[src/rtl/dmem_boot_loader_pkg.sv]
// Shared definitions for the data-memory boot loader and the blocks it drives
// (data_mem and riscv_cpu use the same StoreSrc encodings).
package dmem_boot_loader_pkg;

  typedef enum logic [1:0] {
    IDLE    = 2'd0,
    LOAD    = 2'd1,
    RELEASE = 2'd2,
    RUN     = 2'd3
  } loaderState_e;

  localparam logic [1:0] STORE_BYTE = 2'b00;
  localparam logic [1:0] STORE_HALF = 2'b01;
  localparam logic [1:0] STORE_WORD = 2'b10;

  localparam int WORD_BYTES = 4;

endpackage

[src/rtl/dmem_boot_loader_hold_timer.sv]
// Loadable down-counter; done is high whenever the count has reached zero.
module hold_timer #(
  parameter int CNT_W = 3
) (
  input  logic             clk,
  input  logic             reset,
  input  logic             load,
  input  logic [CNT_W-1:0] loadVal,
  output logic             done
);

  logic [CNT_W-1:0] count;

  always_ff @(posedge clk or negedge reset) begin
    if (!reset) begin
      count <= '0;
    end else if (load) begin
      count <= loadVal;
    end else if (count != '0) begin
      count <= count - CNT_W'(1);
    end
  end

  assign done = (count == '0);

endmodule

[src/rtl/dmem_boot_loader.sv]
// Boot sequencer: streams host words into data memory while holding the CPU in
// reset, then releases the CPU and hands the data-memory port back to it.
module dmem_boot_loader
  import dmem_boot_loader_pkg::*;
#(
  parameter logic [31:0] BASE_ADR    = 32'h0000_0000,
  parameter int          MAX_WORDS   = 64,
  parameter int          HOLD_CYCLES = 4,
  parameter logic [1:0]  STORE_WORD  = 2'b10
) (
  input  logic        clk,
  input  logic        reset,
  input  logic        start,
  input  logic        abort,
  input  logic        ext_valid,
  input  logic [31:0] ext_wdata,
  input  logic        ext_last,
  output logic        ext_ready,
  output logic        cpu_rst,
  output logic        mem_sel,
  output logic        mem_we,
  output logic [31:0] mem_adr,
  output logic [31:0] mem_wdata,
  output logic [1:0]  mem_store_src,
  output logic [6:0]  word_cnt,
  output logic        load_done
);

  localparam logic [6:0] MAX_CNT = 7'(MAX_WORDS);
  localparam int         HOLD_W  = (HOLD_CYCLES > 0) ? $clog2(HOLD_CYCLES + 1) : 1;

  loaderState_e state;
  loaderState_e nextState;
  logic [31:0]  ptr;
  logic         accept;
  logic         finalBeat;
  logic         holdLoad;
  logic         holdDone;

  assign ext_ready = (state == LOAD) && (word_cnt < MAX_CNT) && !abort;
  assign accept    = ext_valid && ext_ready;
  assign finalBeat = ext_last || (word_cnt == (MAX_CNT - 7'd1));

  // The hold count starts on the accept edge of the final beat, so the write
  // cycle itself is followed by exactly HOLD_CYCLES more cycles of cpu_rst.
  hold_timer #(
    .CNT_W (HOLD_W)
  ) u_holdTimer (
    .clk     (clk),
    .reset   (reset),
    .load    (holdLoad),
    .loadVal (HOLD_W'(HOLD_CYCLES)),
    .done    (holdDone)
  );

  always_comb begin
    nextState = state;
    holdLoad  = 1'b0;
    if (abort) begin
      nextState = IDLE;
    end else begin
      case (state)
        IDLE:    if (start) nextState = LOAD;
        LOAD: begin
          if (accept && finalBeat) begin
            nextState = RELEASE;
            holdLoad  = 1'b1;
          end
        end
        RELEASE: if (holdDone) nextState = RUN;
        RUN:     nextState = RUN;
        default: nextState = IDLE;
      endcase
    end
  end

  always_ff @(posedge clk or negedge reset) begin
    if (!reset) begin
      state <= IDLE;
    end else begin
      state <= nextState;
    end
  end

  // Write stage: one-cycle registered write following each accepted beat.
  always_ff @(posedge clk or negedge reset) begin
    if (!reset) begin
      ptr       <= BASE_ADR;
      word_cnt  <= '0;
      mem_we    <= 1'b0;
      mem_adr   <= '0;
      mem_wdata <= '0;
    end else begin
      mem_we <= accept;
      if (accept) begin
        mem_adr   <= ptr;
        mem_wdata <= ext_wdata;
        ptr       <= ptr + 32'(WORD_BYTES);
        word_cnt  <= word_cnt + 7'd1;
      end else if (abort || (state == IDLE)) begin
        ptr      <= BASE_ADR;
        word_cnt <= '0;
      end
    end
  end

  assign cpu_rst       = (state != RUN);
  assign mem_sel       = (state != RUN);
  assign load_done     = (state == RUN);
  assign mem_store_src = STORE_WORD;

endmodule

[config.mk]
export PLATFORM = ihp-sg13g2
export DESIGN_NAME = dmem_boot_loader
export DESIGN_NICKNAME = d
export VERILOG_FILES = /design/src/rtl/dmem_boot_loader_pkg.sv /design/src/rtl/dmem_boot_loader_hold_timer.sv /design/src/rtl/dmem_boot_loader.sv
export SDC_FILE = /design/constraint.sdc
export NUM_CORES = 1
export LEC_CHECK = 0
export BUFFER_PORTS_ARGS = -buffer_cell sg13g2_buf_1
export CAP_MARGIN = 25
export CORE_MARGIN = 20
export CORE_UTILIZATION = 35
export DETAILED_ROUTE_END_ITERATION = 12
export MAX_ROUTING_LAYER = Metal4
export SYNTH_ARGS = -nofsm -noshare
export SYNTH_HDL_FRONTEND = slang
export SYNTH_HIERARCHICAL = 1
export SYNTH_SLANG_ARGS = --single-unit
[constraint.sdc]
create_clock -name clk -period 1.4 [get_ports clk]
set_input_delay 0.07 -clock clk [delete_from_list [all_inputs] [get_ports clk]]
set_output_delay 0.07 -clock clk [all_outputs]
set_load 0.01 [all_outputs]
; After elaboration in Yosys (flattened, before gate mapping)
; Index checks and enable logic that the tools add are counted.
[word_totals]
in_bits = 38
wordCells = 46
out_inout_bits = 78
ff_bits = 109
[classes]
n_addsub = 3
order_cmp = 1
reduce_logical = 13
muxes = 14
eq_ne = 8
[op_table]
columns = cell, count
row1 = two-way mux 32 bit, 2
row2 = adder 32 x 3 -> 32 bit (second input constant), 1
row3 = two-way mux 7 bit, 2
row4 = two-way mux 2 bit, 4
row5 = one-hot mux 2 bit (4 select lines), 1
row6 = adder 7 x 1 -> 7 bit (second input constant), 1
row7 = == test 7 x 6 -> 1 bit (second input constant), 1
row8 = < comparator 7 bit (second input constant), 1
row9 = two-way mux 3 bit, 2
row10 = != test 3 bit (second input constant), 2
row11 = == test 2 bit (second input constant), 2
row12 = logical AND 1 bit, 4
row13 = nonzero test 2 bit, 2
row14 = logical NOT 3 bit, 1
row15 = two-way mux 1 bit, 3
row16 = != test 3 x 2 -> 1 bit (second input constant), 1
row17 = AND reduction 3 bit, 1
row18 = nonzero test 3 bit, 1
row19 = subtractor 3 x 1 -> 3 bit (second input constant), 1
row20 = == test 2 x 1 -> 1 bit (second input constant), 1
row21 = logical NOT 2 bit, 1
row22 = logical OR 1 bit, 2
row23 = != test 2 bit (second input constant), 1
row24 = logical NOT 1 bit, 1

; Longest topological paths before layout
; Gate-level depths: netlist of the first run.
[depth]
word_depth = 9
mapped_depth = 7

; Hierarchy
; Netlist of the first run, hierarchy kept.
[modules_own_cells]
columns = mod, area_per_inst_um2, instances, cells_per_inst
row1 = dmem_boot_loader, 8161.1, 1, 406
row2 = hold_timer, 264.9, 1, 15

; Least setup slack after synthesis of the first run
; No wires, ideal clock.
[synth_timing]
path_type = reg2reg
startpoint = reg state[0]
endpoint = reg u_holdTimer.count[0]
stages_incl_launch_ff = 8
path_slack_ps = 205
setup_ps = 119
t_arrival_ps = 1076
synth_period_minus_slack_ps = 1195
path_buffers = 2
required_ps = 1281
cell_sequence = dfrbpq_1 -> nor2b_1 -> nand3_1 -> buf_1 -> buf_2 -> nor2_1 -> nor3_2 -> a21o_1
[synth_between]
elab_chain_cells = 9
[synth_lines]
columns = element, line
row1 = start: declaration, dmem_boot_loader.sv:32  ; loaderState_e state;
row2 = start signal: assignment, dmem_boot_loader.sv:81  ; state <= nextState;
row3 = == test 2 x 1 -> 1 bit *, "dmem_boot_loader.sv:40, dmem_boot_loader.sv:62"
row4 = logical AND 1 bit (2 in a row), dmem_boot_loader.sv:40  ; assign ext_ready = (state == LOAD) && (word_cnt < MAX_CNT) && !abort;
row5 = logical AND 1 bit, dmem_boot_loader.sv:41  ; assign accept = ext_valid && ext_ready;
row6 = logical AND 1 bit, dmem_boot_loader.sv:65  ; if (accept && finalBeat) begin
row7 = two-way mux 1 bit, dmem_boot_loader.sv:65
row8 = two-way mux 1 bit *, dmem_boot_loader.sv:62  ; case (state)
row9 = two-way mux 1 bit *, dmem_boot_loader.sv:59  ; if (abort) begin
row10 = net holdLoad, dmem_boot_loader.sv:37  ; logic holdLoad;
row11 = two-way mux 3 bit / nonzero test 2 bit (equally long branches), n/a
row12 = end signal: assignment, dmem_boot_loader_hold_timer.sv:18  ; count <= loadVal;
row13 = end signal: assignment, dmem_boot_loader_hold_timer.sv:20  ; count <= count - CNT_W'(1);
row14 = end: declaration, dmem_boot_loader_hold_timer.sv:12  ; logic [CNT_W-1:0] count;
; The timed path passes the listed nets; every way through them passes the cells marked *.
; A chain may end at the register's enable or synchronous reset.

; Worst setup path after layout of the first run
[layout_timing]
startpoint = reg state[0]
endpoint = reg ptr[11]
[layout_between]
elab_chain_cells = 5
[layout_lines]
columns = element, line
row1 = == test 2 x 1 -> 1 bit, dmem_boot_loader.sv:40
row2 = logical AND 1 bit (2 in a row), dmem_boot_loader.sv:40
row3 = logical AND 1 bit, dmem_boot_loader.sv:41
row4 = two-way mux 32 bit / nonzero test 2 bit (equally long branches), n/a
row5 = end signal: assignment, dmem_boot_loader.sv:98  ; ptr <= ptr + 32'(WORD_BYTES);
row6 = end: declaration, dmem_boot_loader.sv:34  ; logic [31:0] ptr;
; Several ways; a longest one is shown, not always the timed one.

==> results of run 1 <==
## cells in the final DEF (no fill, tap or decap), types with 13 or more instances in the layout
cell,n
a21o_1,14
a21oi_1,24
buf_1,168
buf_16,16
dfrbpq_1,105
dlygate4sd3_1,33
inv_1,23
mux2_1,51
nand2_1,30
nand3_1,23
nand4_1,13
nor2_1,21
o21ai_1,52
## cells in the mapped netlist
cell      instances
a21o_1           14
a21oi_1          24
a22oi_1           4
and2_1           11
and4_1            1
buf_1            19
buf_2             7
dfrbpq_1        105
inv_1            17
mux2_1           51
nand2_1          30
nand2b_1          2
nand3_1          23
nand3b_1          1
nand4_1          13
nor2_1           21
nor2_2            2
nor2b_1           1
nor2b_2           1
nor3_1           11
nor3_2            2
nor4_2            1
o21ai_1          52
or2_1             2
or3_1             1
or4_1             1
tiehi             1
tielo             1
xnor2_1           1
xor2_1            1
## worst register-to-register path: cells and delay by family, from the launching register on
kind	cells	stage delay, ns
compound gates	3	0.23
simple gates	2	0.28
flops	1	0.21
buf+inv	3	0.48
## worst min path at each step
| stage | slack [ns] | from | to |
|---|---|---|---|
| floorplan | 0.13 | abort | state[0]$_DFFE_PN0P_ |
| global placement | 0.23 | abort | state[0]$_DFFE_PN0P_ |
| detailed placement | 0.24 | abort | state[0]$_DFFE_PN0P_ |
| CTS | 0.06 | start | state[0]$_DFFE_PN0P_ |
| global route | 0.08 | start | state[0]$_DFFE_PN0P_ |
| finish | 0.07 | start | state[0]$_DFFE_PN0P_ |
## timing repair
item	in CTS	in global routing
pin swaps	0	1
endpoints found under the hold margin	33	0
hold buffers	33	0
setup endpoints to repair	8	24
resized for setup	1	4
setup buffers	0	1
## report_power, final
part	total [W]	internal, W	switching, W
Sequential	0.00449	0.00440	0.0000876
Clock	0.00257	0.00172	0.000849
Combinational	0.000624	0.000315	0.000309
Total	0.00768	0.00644	0.00125
## state kept, by name, summed over array words and instances (netlist names)
signal and count:
mem_we 1, u_holdTimer/count 3, mem_adr 30, word_cnt 7, ptr 30, mem_wdata 32
state 2
## per-layer routing
layer,global-route usage [%],vias up,wire [um]
Metal1,-,1993,-
Metal2,15.58,1737,9479
Metal3,10.56,58,8320
Metal4,0.1276,0,354
Metal5,-,-,0
## layout make-up
type / instances / area (um2)
Clock buffer: 17 / 749.3
Clock inverter: 7 / 38.10
Fill cell: 1305 / 12350
Inverter: 17 / 94.35
Multi-Input combinational cell: 271 / 2981
Sequential cell: 105 / 5144
Tie cell: 7 / 50.80
Timing Repair Buffer: 217 / 1963
## cells by family (layout without fill, tap and decap cells)
| group | count (synthesis) | after routing |
|---|---|---|
| simple gates | 124 | 124 |
| flops | 105 | 105 |
| compound gates | 94 | 94 |
| mux | 51 | 51 |
| buf+inv | 43 | 258 |
| other cells | 2 | 7 |
| xor+xnor | 2 | 2 |
## stage by stage
stage	TNS (ns)	setup WS [ns]	power, W	util, %
detailed placement	-0.2594	-0.03653	0.005077	41.30
CTS	0	0.02652	0.007738	46.99
global route	-0.01719	-0.008866	0.007926	47.16
floorplan	0	0.2049	0.004776	-
finish	0	0.06466	0.007685	47.16
global placement	0	0.1310	0.005059	41.27
==> report_table.html, run 1 <==
<table>
<tr><th>Metric</th><th>Value</th></tr>
<tr><th colspan="2">Status</th></tr>
<tr><td>Outcome</td><td>complete, but fails checks</td></tr>
<tr><td>Violated checks</td><td>fanout limit</td></tr>
<tr><th colspan="2">Place</th></tr>
<tr><td>HPWL after detailed placement</td><td>13330 um</td></tr>
<tr><td>Number of buffer cells added on primary ports</td><td>111</td></tr>
<tr><td>Placed inst area</td><td>0.009653 mm2</td></tr>
<tr><td>Number of placed instances with taps included</td><td>583</td></tr>
<tr><td>Final Wtd Congestion</td><td>0.7400</td></tr>
<tr><th colspan="2">Setup path</th></tr>
<tr><td>Number of cells on the worst reg-to-reg path</td><td>8</td></tr>
<tr><td>Number of buffer and inverter stages on the critical path</td><td>3</td></tr>
<tr><td>Timing endpoint of the critical path</td><td>ptr[11]$_DFFE_PN0P_</td></tr>
<tr><td>Arrival @ worst endpoint</td><td>1.50 ns</td></tr>
<tr><td>End of the worst register-to-register path</td><td>ptr[11]$_DFFE_PN0P_</td></tr>
<tr><td>Reg-to-reg critical path startpoint</td><td>state[0]$_DFFE_PN0P_</td></tr>
<tr><td>Top Family by Delay on Critical Path</td><td>buffers and inverters</td></tr>
<tr><td>Worst-case register-to-register setup slack</td><td>0.06 ns</td></tr>
<tr><td>Critical Path Source</td><td>state[0]$_DFFE_PN0P_</td></tr>
<tr><td>WP depth</td><td>8</td></tr>
<tr><td>Cells traversed along the worst timing path</td><td>nor2b_1 -&gt; nand3_1 -&gt; buf_2 -&gt; buf_1 -&gt; buf_1 -&gt; a21oi_1 -&gt; o21ai_1 -&gt; o21ai_1</td></tr>
<tr><td>Cell with the biggest individual delay on the critical path</td><td>dfrbpq_1</td></tr>
<tr><td>Crit Path Class</td><td>flop to flop</td></tr>
<tr><td>Largest stage delay on the critical path</td><td>0.21 ns</td></tr>
<tr><td>Req. time, crit path</td><td>1.56 ns</td></tr>
<tr><td>Startpoint types</td><td>flop</td></tr>
<tr><td>Maximum net fanout on the critical path</td><td>8</td></tr>
<tr><td>Kind of end point of the critical path</td><td>flop</td></tr>
<tr><th colspan="2">GRT</th></tr>
<tr><td>Antenna violations before repair</td><td>0</td></tr>
<tr><td>Pin count of the biggest net entering global routing</td><td>17</td></tr>
<tr><td>Overflow after GRT</td><td>0</td></tr>
<tr><td>Wire length of the first global-routing pass</td><td>28220 um</td></tr>
<tr><td>Number of global-route vias before repair</td><td>3999</td></tr>
<tr><td>Overall Global Routing Usage</td><td>8.920%</td></tr>
<tr><th colspan="2">Yosys</th></tr>
<tr><td>Compound-gate portion of the synthesized area</td><td>10.81%</td></tr>
<tr><td>Largest family of logic cells by synthesized area</td><td>simple AND/OR/NAND/NOR gates</td></tr>
<tr><td>Cell type contributing the most total cell area after synthesis</td><td>dfrbpq_1</td></tr>
<tr><td>Proportion of synthesized area in mux cells</td><td>10.98%</td></tr>
<tr><td>Largest cells by area after synthesis</td><td>dfrbpq_1 (61%), mux2_1 (11%), o21ai_1 (5.6%)</td></tr>
<tr><td>Syn Area/Cell</td><td>20.01 um2</td></tr>
<tr><td>Share of the synthesized area in the top cell type</td><td>61.05%</td></tr>
<tr><td>Area share of and/or/nand/nor cells after synthesis</td><td>13.16%</td></tr>
<tr><td>Unique cell type count in the Yosys netlist</td><td>30</td></tr>
<tr><td>Proportion of synthesized chip area in sequential cells</td><td>61.05%</td></tr>
<tr><td>Synthesized netlist cell count</td><td>421</td></tr>
<tr><td>Share of the synthesized netlist area taken by xor and xnor gates</td><td>0.3445%</td></tr>
<tr><td>Count of yosys warnings during synthesis</td><td>4</td></tr>
<tr><td>Register bit total from synthesis</td><td>105</td></tr>
<tr><td>Post-synthesis cell area</td><td>0.008426 mm2</td></tr>
<tr><th colspan="2">Die</th></tr>
<tr><td>Area of the core</td><td>0.02337 mm2</td></tr>
<tr><td>Well-Tap Cells</td><td>0</td></tr>
<tr><td>Die width</td><td>195.2 um</td></tr>
<tr><td>I/O pin cnt</td><td>116</td></tr>
<tr><td>Cell Rows</td><td>40</td></tr>
<tr><td>Initial core utilization</td><td>36.06%</td></tr>
<tr><td>Overall die height</td><td>195.2 um</td></tr>
<tr><td>Die Footprint</td><td>0.03809 mm2</td></tr>
<tr><th colspan="2">Timing</th></tr>
<tr><td>Count of endpoints failing setup in the final report</td><td>0</td></tr>
<tr><td>Pins over their fanout limit</td><td>1</td></tr>
<tr><td>Maximum frequency from static timing analysis</td><td>748.9 MHz</td></tr>
<tr><td>Worst hold slack</td><td>0.07183 ns</td></tr>
<tr><td>Final Cycle Share</td><td>95.38%</td></tr>
<tr><td>Headroom to the max-slew limit</td><td>87.36%</td></tr>
<tr><td>Setup skew after layout</td><td>0.01071 ns</td></tr>
<tr><td>Final max-slew violation count</td><td>0</td></tr>
<tr><td>Slew at the pin closest to its max-slew limit</td><td>0.3170 ns</td></tr>
<tr><td>Fin. Hold Viols</td><td>0</td></tr>
<tr><td>Min Tclk post-route</td><td>1.335 ns</td></tr>
<tr><th colspan="2">Detailed routing</th></tr>
<tr><td>Number of vias in the routed layout</td><td>3788</td></tr>
<tr><td>Iteration-0 DRC Markers</td><td>184</td></tr>
<tr><td>1st-pass router iterations</td><td>4</td></tr>
<tr><td>Wirelength per Cell</td><td>28.32 um</td></tr>
<tr><td>Count of unresolved DRC violations after routing</td><td>0</td></tr>
<tr><td>DRT antenna net count</td><td>0</td></tr>
<tr><td>DR vias/cell</td><td>5.910</td></tr>
<tr><td>Total Wirelength</td><td>18150 um</td></tr>
<tr><th colspan="2">Cells and area</th></tr>
<tr><td>Post-synthesis to final-layout area growth</td><td>30.79%</td></tr>
<tr><td>Final std cell area, no fill</td><td>0.01102 mm2</td></tr>
<tr><td>Post-route insts no fill</td><td>641</td></tr>
<tr><td>Antenna diode instance count</td><td>0</td></tr>
<tr><td>Post-layout nets</td><td>674</td></tr>
<tr><td>Layout cell share with drive strength beyond 1</td><td>6.396%</td></tr>
<tr><th colspan="2">Clocking</th></tr>
<tr><td>Maximum root-to-sink buffer count</td><td>2</td></tr>
<tr><td>Number of buffers inserted during clock tree synthesis</td><td>17</td></tr>
<tr><td>Deepest level of the CTS H-tree</td><td>4</td></tr>
<tr><td>TritonCTS sink count</td><td>105</td></tr>
<tr><td>Clock tree from TritonCTS</td><td>done</td></tr>
<tr><td>Skew-Pair Late Insertion Delay</td><td>0.30 ns</td></tr>
<tr><td>Root buf cell</td><td>buf_8</td></tr>
<tr><td>Reg clk slew, reported paths</td><td>0.03 ns</td></tr>
<tr><th colspan="2">Power</th></tr>
<tr><td>Pleak</td><td>852.5 nW</td></tr>
<tr><td>Cell Pwr Density</td><td>697.3 mW/mm2</td></tr>
<tr><td>Peak VDD IR</td><td>24.88 mV</td></tr>
<tr><th colspan="2">Worst hold path</th></tr>
<tr><td>Path class of the lowest-slack min-delay path</td><td>input port to flop</td></tr>
<tr><td>Cells on Worst Hold Path</td><td>4</td></tr>
<tr><th colspan="2">Flow run</th></tr>
<tr><td>Total of max-cap violations</td><td>0</td></tr>
</table>
(Power assumes the default switching activity.)
==> run 2: changes to the inputs <==
--- a/config.mk
+++ b/config.mk
@@ -11,6 +11,7 @@
 export CORE_UTILIZATION = 35
 export DETAILED_ROUTE_END_ITERATION = 12
 export MAX_ROUTING_LAYER = Metal4
+export PLACE_DENSITY_LB_ADDON = 0.08
 export SYNTH_ARGS = -nofsm -noshare
 export SYNTH_HDL_FRONTEND = slang
 export SYNTH_HIERARCHICAL = 1
==> run 2 against run 1 <==
  * The flow still finishes with violations (fanout limit)
  * Register-to-register slack improved by 0.07 ns
  * Global-route usage decreased by 0.25 points
  * Count of clock-buffer cells in the layout unchanged
  * Via count decreased by 1.4%
  * Cell count increased by 1.7%
  * Flip-flop and latch count unchanged
  * Clock skew decreased by 0.0076 ns
  * Sequential share of layout area decreased by 0.49 points
  * Wire length decreased by 6.3%
  * Die area unchanged
  * First-iteration DRC count decreased by 31%
  * Critical endpoint is now ptr[29]$_DFFE_PN0P_
==> report_table.html, run 2 (same netlist as run 1, synthesis figures left out) <==
<table>
<tr><th>Metric</th><th>Value</th></tr>
<tr><th colspan="2">Status</th></tr>
<tr><td>Outcome</td><td>complete, but fails checks</td></tr>
<tr><td>Violated checks</td><td>fanout limit</td></tr>
<tr><th colspan="2">Timing</th></tr>
<tr><td>Worst hold slack</td><td>0.06404 ns</td></tr>
<tr><td>Fin. Hold Viols</td><td>0</td></tr>
<tr><td>Count of endpoints failing setup in the final report</td><td>0</td></tr>
<tr><td>Aggregate negative setup slack</td><td>0 ns</td></tr>
<tr><td>Min Tclk post-route</td><td>1.267 ns</td></tr>
<tr><td>Setup skew after layout</td><td>0.003121 ns</td></tr>
<tr><td>Pins over their fanout limit</td><td>1</td></tr>
<tr><td>Slew at the pin closest to its max-slew limit</td><td>0.3292 ns</td></tr>
<tr><td>Setup repair after global routing missed its margin</td><td>false</td></tr>
<tr><td>Headroom to the max-slew limit</td><td>86.87%</td></tr>
<tr><td>Final max-slew violation count</td><td>0</td></tr>
<tr><td>Maximum frequency from static timing analysis</td><td>789.1 MHz</td></tr>
<tr><td>Final Cycle Share</td><td>90.52%</td></tr>
<tr><th colspan="2">Power</th></tr>
<tr><td>Pleak</td><td>837.3 nW</td></tr>
<tr><td>Peak VDD IR</td><td>6.236 mV</td></tr>
<tr><td>Cell Pwr Density</td><td>689.8 mW/mm2</td></tr>
<tr><td>Switching fraction of total power</td><td>16.06%</td></tr>
<tr><td>Clock share of power</td><td>33.7%</td></tr>
<tr><td>Proportion of power drawn by combinational gates</td><td>8.1%</td></tr>
<tr><td>Register share of total power</td><td>58.3%</td></tr>
<tr><td>Internal</td><td>0.006447 W</td></tr>
<tr><td>Switching power</td><td>0.001234 W</td></tr>
<tr><th colspan="2">Clocking</th></tr>
<tr><td>Clock tree from TritonCTS</td><td>done</td></tr>
<tr><td>Reg clk slew, reported paths</td><td>0.03 ns</td></tr>
<tr><td>Number of buffers inserted during clock tree synthesis</td><td>17</td></tr>
<tr><td>TritonCTS sink count</td><td>105</td></tr>
<tr><td>Maximum root-to-sink buffer count</td><td>2</td></tr>
<tr><td>Deepest level of the CTS H-tree</td><td>4</td></tr>
<tr><td>Skew-Pair Late Insertion Delay</td><td>0.30 ns</td></tr>
<tr><td>Root buf cell</td><td>buf_8</td></tr>
<tr><th colspan="2">Place</th></tr>
<tr><td>Number of placed instances with taps included</td><td>595</td></tr>
<tr><td>HPWL after detailed placement</td><td>13080 um</td></tr>
<tr><td>Final Wtd Congestion</td><td>0.7258</td></tr>
<tr><td>Number of buffer cells added on primary ports</td><td>111</td></tr>
<tr><th colspan="2">Setup path</th></tr>
<tr><td>Kind of end point of the critical path</td><td>flop</td></tr>
<tr><td>Cells traversed along the worst timing path</td><td>nand4_1 -&gt; nor3_2 -&gt; buf_4 -&gt; nand4_1 -&gt; a21o_1 -&gt; a21o_1</td></tr>
<tr><td>Arrival @ worst endpoint</td><td>1.45 ns</td></tr>
<tr><td>Critical Path Source</td><td>ptr[9]$_DFFE_PN0P_</td></tr>
<tr><td>Cell with the biggest individual delay on the critical path</td><td>dfrbpq_1</td></tr>
<tr><td>Req. time, crit path</td><td>1.59 ns</td></tr>
<tr><td>Reg-to-reg critical path startpoint</td><td>ptr[9]$_DFFE_PN0P_</td></tr>
<tr><td>Crit Path Class</td><td>flop to flop</td></tr>
<tr><td>Largest stage delay on the critical path</td><td>0.21 ns</td></tr>
<tr><td>Startpoint types</td><td>flop</td></tr>
<tr><td>Maximum net fanout on the critical path</td><td>8</td></tr>
<tr><th colspan="2">Detailed routing</th></tr>
<tr><td>DRT antenna net count</td><td>0</td></tr>
<tr><td>Count of unresolved DRC violations after routing</td><td>0</td></tr>
<tr><td>Number of vias in the routed layout</td><td>3735</td></tr>
<tr><td>Wirelength per Cell</td><td>26.10 um</td></tr>
<tr><td>DR vias/cell</td><td>5.729</td></tr>
<tr><td>Iteration-0 DRC Markers</td><td>127</td></tr>
<tr><td>1st-pass router iterations</td><td>4</td></tr>
<tr><td>Total Wirelength</td><td>17020 um</td></tr>
<tr><th colspan="2">Cells and area</th></tr>
<tr><td>Antenna diode instance count</td><td>0</td></tr>
<tr><td>Post-synthesis to final-layout area growth</td><td>32.17%</td></tr>
<tr><td>Post-layout nets</td><td>685</td></tr>
<tr><td>Largest registers in the final layout</td><td>mem_wdata: 32 flops, mem_adr: 30 flops, ptr: 30 flops</td></tr>
<tr><td>Most frequent cells in the layout</td><td>buf_1 (181), dfrbpq_1 (105), o21ai_1 (52)</td></tr>
<tr><td>Post-route insts no fill</td><td>652</td></tr>
<tr><td>Layout cell share with drive strength beyond 1</td><td>5.675%</td></tr>
<tr><td>Leading cell type in the layout, fill and taps excluded</td><td>buf_1</td></tr>
<tr><td>Flip-flop count of the largest register, all copies and words added</td><td>32</td></tr>
<tr><td>Biggest register</td><td>mem_wdata</td></tr>
<tr><th colspan="2">Worst hold path</th></tr>
<tr><td>Path class of the lowest-slack min-delay path</td><td>input port to flop</td></tr>
<tr><td>Launch instance of the worst min-delay path</td><td>start</td></tr>
<tr><th colspan="2">Die</th></tr>
<tr><td>Area of the core</td><td>0.02337 mm2</td></tr>
<tr><td>Initial core utilization</td><td>36.06%</td></tr>
<tr><td>Well-Tap Cells</td><td>0</td></tr>
<tr><td>Die Footprint</td><td>0.03809 mm2</td></tr>
<tr><td>Cell Rows</td><td>40</td></tr>
<tr><td>Overall die height</td><td>195.2 um</td></tr>
<tr><td>Die width</td><td>195.2 um</td></tr>
<tr><td>I/O pin cnt</td><td>116</td></tr>
<tr><th colspan="2">Flow run</th></tr>
<tr><td>Total of max-cap violations</td><td>0</td></tr>
<tr><th colspan="2">GRT</th></tr>
<tr><td>Number of global-route vias before repair</td><td>4078</td></tr>
<tr><td>Antenna violations before repair</td><td>0</td></tr>
<tr><td>Overall Global Routing Usage</td><td>8.674%</td></tr>
<tr><td>Pin count of the biggest net entering global routing</td><td>17</td></tr>
<tr><td>Overflow after GRT</td><td>0</td></tr>
<tr><td>Wire length of the first global-routing pass</td><td>27230 um</td></tr>
</table>
## run 2: cell types whose count changed in the layout (fill, tap and decap cells not counted), sizes merged
cell	delta
buf	+11
## run 2: what timing repair did
item / 4_1_cts / 5_1_grt
hold endpoints to repair: 33 / 0
setup endpoints to repair: 0 / 1
setup buffers: 0 / 0
gates resized for setup: 0 / 1
hold buffers: 33 / 0
## run 2: power groups by stage
stage	combinational, W	sequential [W]	clock, W
floorplan	0.000211	0.00457	0
global placement	0.000572	0.00451	0
detailed placement	0.000568	0.00451	0
CTS	0.000629	0.00448	0.00265
global route	0.000683	0.00450	0.00276
finish	0.000619	0.00448	0.00259
## run 2: worst paths after layout
| path | slack (ns) | to | depth (start not counted) |
|---|---|---|---|
| worst max-delay path | 0.13 | ptr[29]$_DFFE_PN0P_ | 6 |
| worst min-delay path | 0.06 | state[0]$_DFFE_PN0P_ | 4 |
| worst max register to register | 0.13 | ptr[29]$_DFFE_PN0P_ | 6 |
| worst min register to register | 0.28 | mem_adr[20]$_DFFE_PN0P_ | 2 |
| max in group asynchronous | 0.73 | mem_adr[26]$_DFFE_PN0P_ | 4 |
| min in group asynchronous | 0.07 | state[1]$_DFFE_PN0P_ | 1 |
## run 2: worst max-delay path: cells and delay by family, from the launching register on
kind / cells / cell delay, ns
AOI/OAI and AO/OA: 2 / 0.26
DFF: 1 / 0.21
buffers and inverters: 1 / 0.16
and+or+nand+nor: 3 / 0.52
## run 2: metrics by stage
| step | cell area, um2 | total power [W] | utilization (%) | setup slack (ns) |
|---|---|---|---|---|
| floorplan | 8462 | 0.004776 | - | 0.2049 |
| global placement | 9798 | 0.005080 | 41.93 | 0.1498 |
| detailed placement | 9805 | 0.005083 | 41.96 | 0.1132 |
| CTS | 11130 | 0.007758 | 47.63 | 0.1104 |
| global route | 11140 | 0.007942 | 47.66 | 0.004280 |
| finish | 11140 | 0.007682 | 47.66 | 0.1328 |
## run 2: layout make-up
cell class              instances  area, um2
fillers                      1343      12230
flip-flops and latches        105       5144
multi-input cells             271       2974
repair buffers                228       2088
clock buffers                  17      749.3
inverters                      17      92.53
tie cells                       7      50.80
clock inverters                 7      38.10
## run 2: routing by layer
| metal | wire [um] | vias to the layer above | GRT usage (%) |
|---|---|---|---|
| Metal4 | 147 | 0 | 0 |
| Metal2 | 8724 | 1688 | 14.89 |
| Metal1 | - | 2018 | - |
| Metal3 | 8144 | 29 | 10.57 |
| Metal5 | 0 | - | - |
==> run 3: changes to the inputs <==
--- a/config.mk
+++ b/config.mk
@@ -8,7 +8,7 @@
 export BUFFER_PORTS_ARGS = -buffer_cell sg13g2_buf_1
 export CAP_MARGIN = 25
 export CORE_MARGIN = 20
-export CORE_UTILIZATION = 35
+export CORE_UTILIZATION = 54
 export DETAILED_ROUTE_END_ITERATION = 12
 export MAX_ROUTING_LAYER = Metal4
 export PLACE_DENSITY_LB_ADDON = 0.08
==> run 3 against run 2 <==
  * The flow still finishes with violations (fanout limit)
  * Wire length shrank 4.8%
  * Via count hardly changed
  * First-iteration DRC count up 28%
  * Critical endpoint is now ptr[31]$_DFFE_PN0P_
  * Sequential power hardly changed
  * Combinational power down 1%
  * Sequential share of layout area up 1.8 points
  * Global-route usage is 2.8 points higher
  * Non-clock buffer count down 12
  * Clock skew is 0.00077 ns higher
  * Die area is 29% lower
  * Count of clock-buffer cells in the layout unchanged
  * Core utilization is 24 points higher
==> report_table.html, run 3 (same netlist as run 1, synthesis figures left out) <==
<table>
<tr><th>Metric</th><th>Value</th></tr>
<tr><th colspan="2">Setup path</th></tr>
<tr><td>Maximum net fanout on the critical path</td><td>7</td></tr>
<tr><td>Reg-to-reg critical path startpoint</td><td>ptr[19]$_DFFE_PN0P_</td></tr>
<tr><td>End of the worst register-to-register path</td><td>ptr[31]$_DFFE_PN0P_</td></tr>
<tr><td>Arrival @ worst endpoint</td><td>1.58 ns</td></tr>
<tr><td>Startpoint types</td><td>flop</td></tr>
<tr><td>Worst-case register-to-register setup slack</td><td>0.05 ns</td></tr>
<tr><td>Number of cells on the worst reg-to-reg path</td><td>5</td></tr>
<tr><td>Kind of end point of the critical path</td><td>flop</td></tr>
<tr><td>Crit Path Class</td><td>flop to flop</td></tr>
<tr><td>Req. time, crit path</td><td>1.63 ns</td></tr>
<tr><th colspan="2">Cells and area</th></tr>
<tr><td>Flip-flop count of the largest register, all copies and words added</td><td>32</td></tr>
<tr><td>Antenna diode instance count</td><td>0</td></tr>
<tr><td>Biggest register</td><td>mem_wdata</td></tr>
<tr><td>Leading cell type in the layout, fill and taps excluded</td><td>buf_1</td></tr>
<tr><td>Largest registers in the final layout</td><td>mem_wdata: 32 flops, mem_adr: 30 flops, ptr: 30 flops</td></tr>
<tr><td>Number of inserted filler cells in the final layout</td><td>688</td></tr>
<tr><td>Post-layout nets</td><td>673</td></tr>
<tr><td>Most frequent cells in the layout</td><td>buf_1 (156), dfrbpq_1 (105), o21ai_1 (52)</td></tr>
<tr><td>Final std cell area, no fill</td><td>0.01072 mm2</td></tr>
<tr><td>Post-synthesis to final-layout area growth</td><td>27.28%</td></tr>
<tr><td>Layout cell share with drive strength beyond 1</td><td>8.281%</td></tr>
<tr><th colspan="2">Clocking</th></tr>
<tr><td>Deepest level of the CTS H-tree</td><td>4</td></tr>
<tr><td>TritonCTS sink count</td><td>105</td></tr>
<tr><td>Reg clk slew, reported paths</td><td>0.04 ns</td></tr>
<tr><td># Post-CTS Setup Buffers</td><td>0</td></tr>
<tr><td>Root buf cell</td><td>buf_4</td></tr>
<tr><td>Skew-Pair Late Insertion Delay</td><td>0.34 ns</td></tr>
<tr><td>Maximum root-to-sink buffer count</td><td>2</td></tr>
<tr><td>Number of buffers inserted during clock tree synthesis</td><td>17</td></tr>
<tr><td>Clock tree from TritonCTS</td><td>done</td></tr>
<tr><th colspan="2">Power</th></tr>
<tr><td>Proportion of power drawn by combinational gates</td><td>9.2%</td></tr>
<tr><td>Cell Pwr Density</td><td>621.4 mW/mm2</td></tr>
<tr><td>Register share of total power</td><td>67.1%</td></tr>
<tr><td>Internal</td><td>0.005592 W</td></tr>
<tr><td>Switching fraction of total power</td><td>16.09%</td></tr>
<tr><td>Peak VDD IR</td><td>9.234 mV</td></tr>
<tr><td>Clock share of power</td><td>23.7%</td></tr>
<tr><td>Pleak</td><td>339.2 nW</td></tr>
<tr><td>Switching power</td><td>0.001072 W</td></tr>
<tr><th colspan="2">Timing</th></tr>
<tr><td>Headroom to the max-slew limit</td><td>89.31%</td></tr>
<tr><td>Final Cycle Share</td><td>96.45%</td></tr>
<tr><td>Worst hold slack</td><td>0.02693 ns</td></tr>
<tr><td>Aggregate negative setup slack</td><td>0 ns</td></tr>
<tr><td>Setup skew after layout</td><td>0.003891 ns</td></tr>
<tr><td>Slew at the pin closest to its max-slew limit</td><td>0.2681 ns</td></tr>
<tr><td>Post-layout worst setup margin</td><td>0.04969 ns</td></tr>
<tr><td>Setup repair after global routing missed its margin</td><td>false</td></tr>
<tr><td>Maximum frequency from static timing analysis</td><td>740.6 MHz</td></tr>
<tr><td>Min Tclk post-route</td><td>1.350 ns</td></tr>
<tr><td>Fin. Hold Viols</td><td>0</td></tr>
<tr><td>Final max-slew violation count</td><td>0</td></tr>
<tr><td>Count of endpoints failing setup in the final report</td><td>0</td></tr>
<tr><td>Pins over their fanout limit</td><td>1</td></tr>
<tr><th colspan="2">Die</th></tr>
<tr><td>Well-Tap Cells</td><td>0</td></tr>
<tr><td>Area of the core</td><td>0.01504 mm2</td></tr>
<tr><td>I/O pin cnt</td><td>116</td></tr>
<tr><td>Cell Rows</td><td>32</td></tr>
<tr><td>Overall die height</td><td>164.9 um</td></tr>
<tr><td>Die Footprint</td><td>0.02720 mm2</td></tr>
<tr><td>Die width</td><td>164.9 um</td></tr>
<tr><td>Initial core utilization</td><td>56.03%</td></tr>
<tr><th colspan="2">Place</th></tr>
<tr><td>Dpl ws</td><td>0.05250 ns</td></tr>
<tr><td>HPWL after detailed placement</td><td>12250 um</td></tr>
<tr><td>Placed inst area</td><td>0.009729 mm2</td></tr>
<tr><td>Final Wtd Congestion</td><td>0.6117</td></tr>
<tr><td>Number of buffer cells added on primary ports</td><td>111</td></tr>
<tr><th colspan="2">Detailed routing</th></tr>
<tr><td>DRT antenna net count</td><td>0</td></tr>
<tr><td>Iteration-0 DRC Markers</td><td>162</td></tr>
<tr><td>DR vias/cell</td><td>5.834</td></tr>
<tr><td>Number of vias in the routed layout</td><td>3734</td></tr>
<tr><td>Count of unresolved DRC violations after routing</td><td>0</td></tr>
<tr><td>Wirelength per Cell</td><td>25.30 um</td></tr>
<tr><td>1st-pass router iterations</td><td>4</td></tr>
<tr><td>Total Wirelength</td><td>16200 um</td></tr>
<tr><th colspan="2">GRT</th></tr>
<tr><td>Overall Global Routing Usage</td><td>11.45%</td></tr>
<tr><td>Overflow after GRT</td><td>0</td></tr>
<tr><td>Wire length of the first global-routing pass</td><td>25720 um</td></tr>
<tr><td>Pin count of the biggest net entering global routing</td><td>17</td></tr>
<tr><td>Number of global-route vias before repair</td><td>3934</td></tr>
<tr><td>Antenna violations before repair</td><td>0</td></tr>
<tr><th colspan="2">Worst hold path</th></tr>
<tr><td>Cells on Worst Hold Path</td><td>4</td></tr>
<tr><td>Launch instance of the worst min-delay path</td><td>start</td></tr>
<tr><td>Path class of the lowest-slack min-delay path</td><td>input port to flop</td></tr>
<tr><td>Hold endpoint</td><td>state[0]$_DFFE_PN0P_</td></tr>
<tr><th colspan="2">Status</th></tr>
<tr><td>Violated checks</td><td>fanout limit</td></tr>
<tr><td>Outcome</td><td>complete, but fails checks</td></tr>
<tr><th colspan="2">Flow run</th></tr>
<tr><td>Total of max-cap violations</td><td>0</td></tr>
</table>
[run 3: cell count changes in the layout (fill, tap and decap cells not counted), sizes merged]
cell / before / now
buf: 212 / 200
[run 3: how the worst max path moves through the flow]
| stage | cells after the start | end | startpoint | slack, ns |
|---|---|---|---|---|
| after global routing | 5 | ptr[29]$_DFFE_PN0P_ | ptr[19]$_DFFE_PN0P_ | 0.006 |
| final | 5 | ptr[31]$_DFFE_PN0P_ | ptr[19]$_DFFE_PN0P_ | 0.05 |
| after CTS | 8 | ptr[18]$_DFFE_PN0P_ | state[0]$_DFFE_PN0P_ | 0.04 |
| after global placement | 5 | ptr[31]$_DFFE_PN0P_ | ptr[24]$_DFFE_PN0P_ | 0.13 |
| after detailed placement | 8 | ptr[18]$_DFFE_PN0P_ | state[0]$_DFFE_PN0P_ | 0.05 |
| after floorplan | 7 | u_holdTimer/count[0]$_DFFE_PN0P_ | state[0]$_DFFE_PN0P_ | 0.20 |
[run 3: power groups by stage]
stage          registers [W]  clock network (W)  logic [W]
5_1_grt              0.00449            0.00173   0.000678
3_3_place_gp         0.00450                  0   0.000554
2_1_floorplan        0.00457                  0   0.000211
6_report             0.00447            0.00158   0.000613
3_5_place_dp         0.00452                  0   0.000558
4_1_cts              0.00447            0.00162   0.000621
[run 3: cell type report]
type / count / area [um2] / share of cell area [%]
multi-input combinational: 271 / 2985 / 27.83
inverter: 17 / 94.35 / 0.8797
clock inverter: 7 / 38.10 / 0.3553
tie: 7 / 50.80 / 0.4737
clock buffer: 17 / 391.9 / 3.654
sequential: 105 / 5144 / 47.96
timing repair buffer: 216 / 2021 / 18.85
[run 3: metal layers]
metal   share of wire (%)  GRT usage [%]  vias up  wire [um]
Metal1                  -              -     1989          -
Metal2                 54          20.98     1684       8767
Metal3                 44          12.84       61       7145
Metal4                1.7         0.1355        0        281
Metal5                  0              -        -          0
[run 3: worst max-delay path, stage by stage (launching register included)]
cell and delay, ns:
dfrbpq_1 0.25, nand4_1 0.27, nor3_1 0.26, nand4_1 0.20, mux2_1 0.16, a21o_1 0.10
[run 3: what timing repair did]
item,4_1_cts,5_1_grt
endpoints found under the setup margin,0,25
resized for setup,0,9
hold buffers,33,0
endpoints found under the hold margin,33,0
[run 3: stage by stage]
step                      power, W  std cells  utilization, %
after floorplan           0.004776        426               -
after global placement    0.005057        583           64.70
after detailed placement  0.005074        583           64.70
after CTS                 0.006710        640           71.14
after global routing      0.006896        640           71.32
final                     0.006665        640           71.32
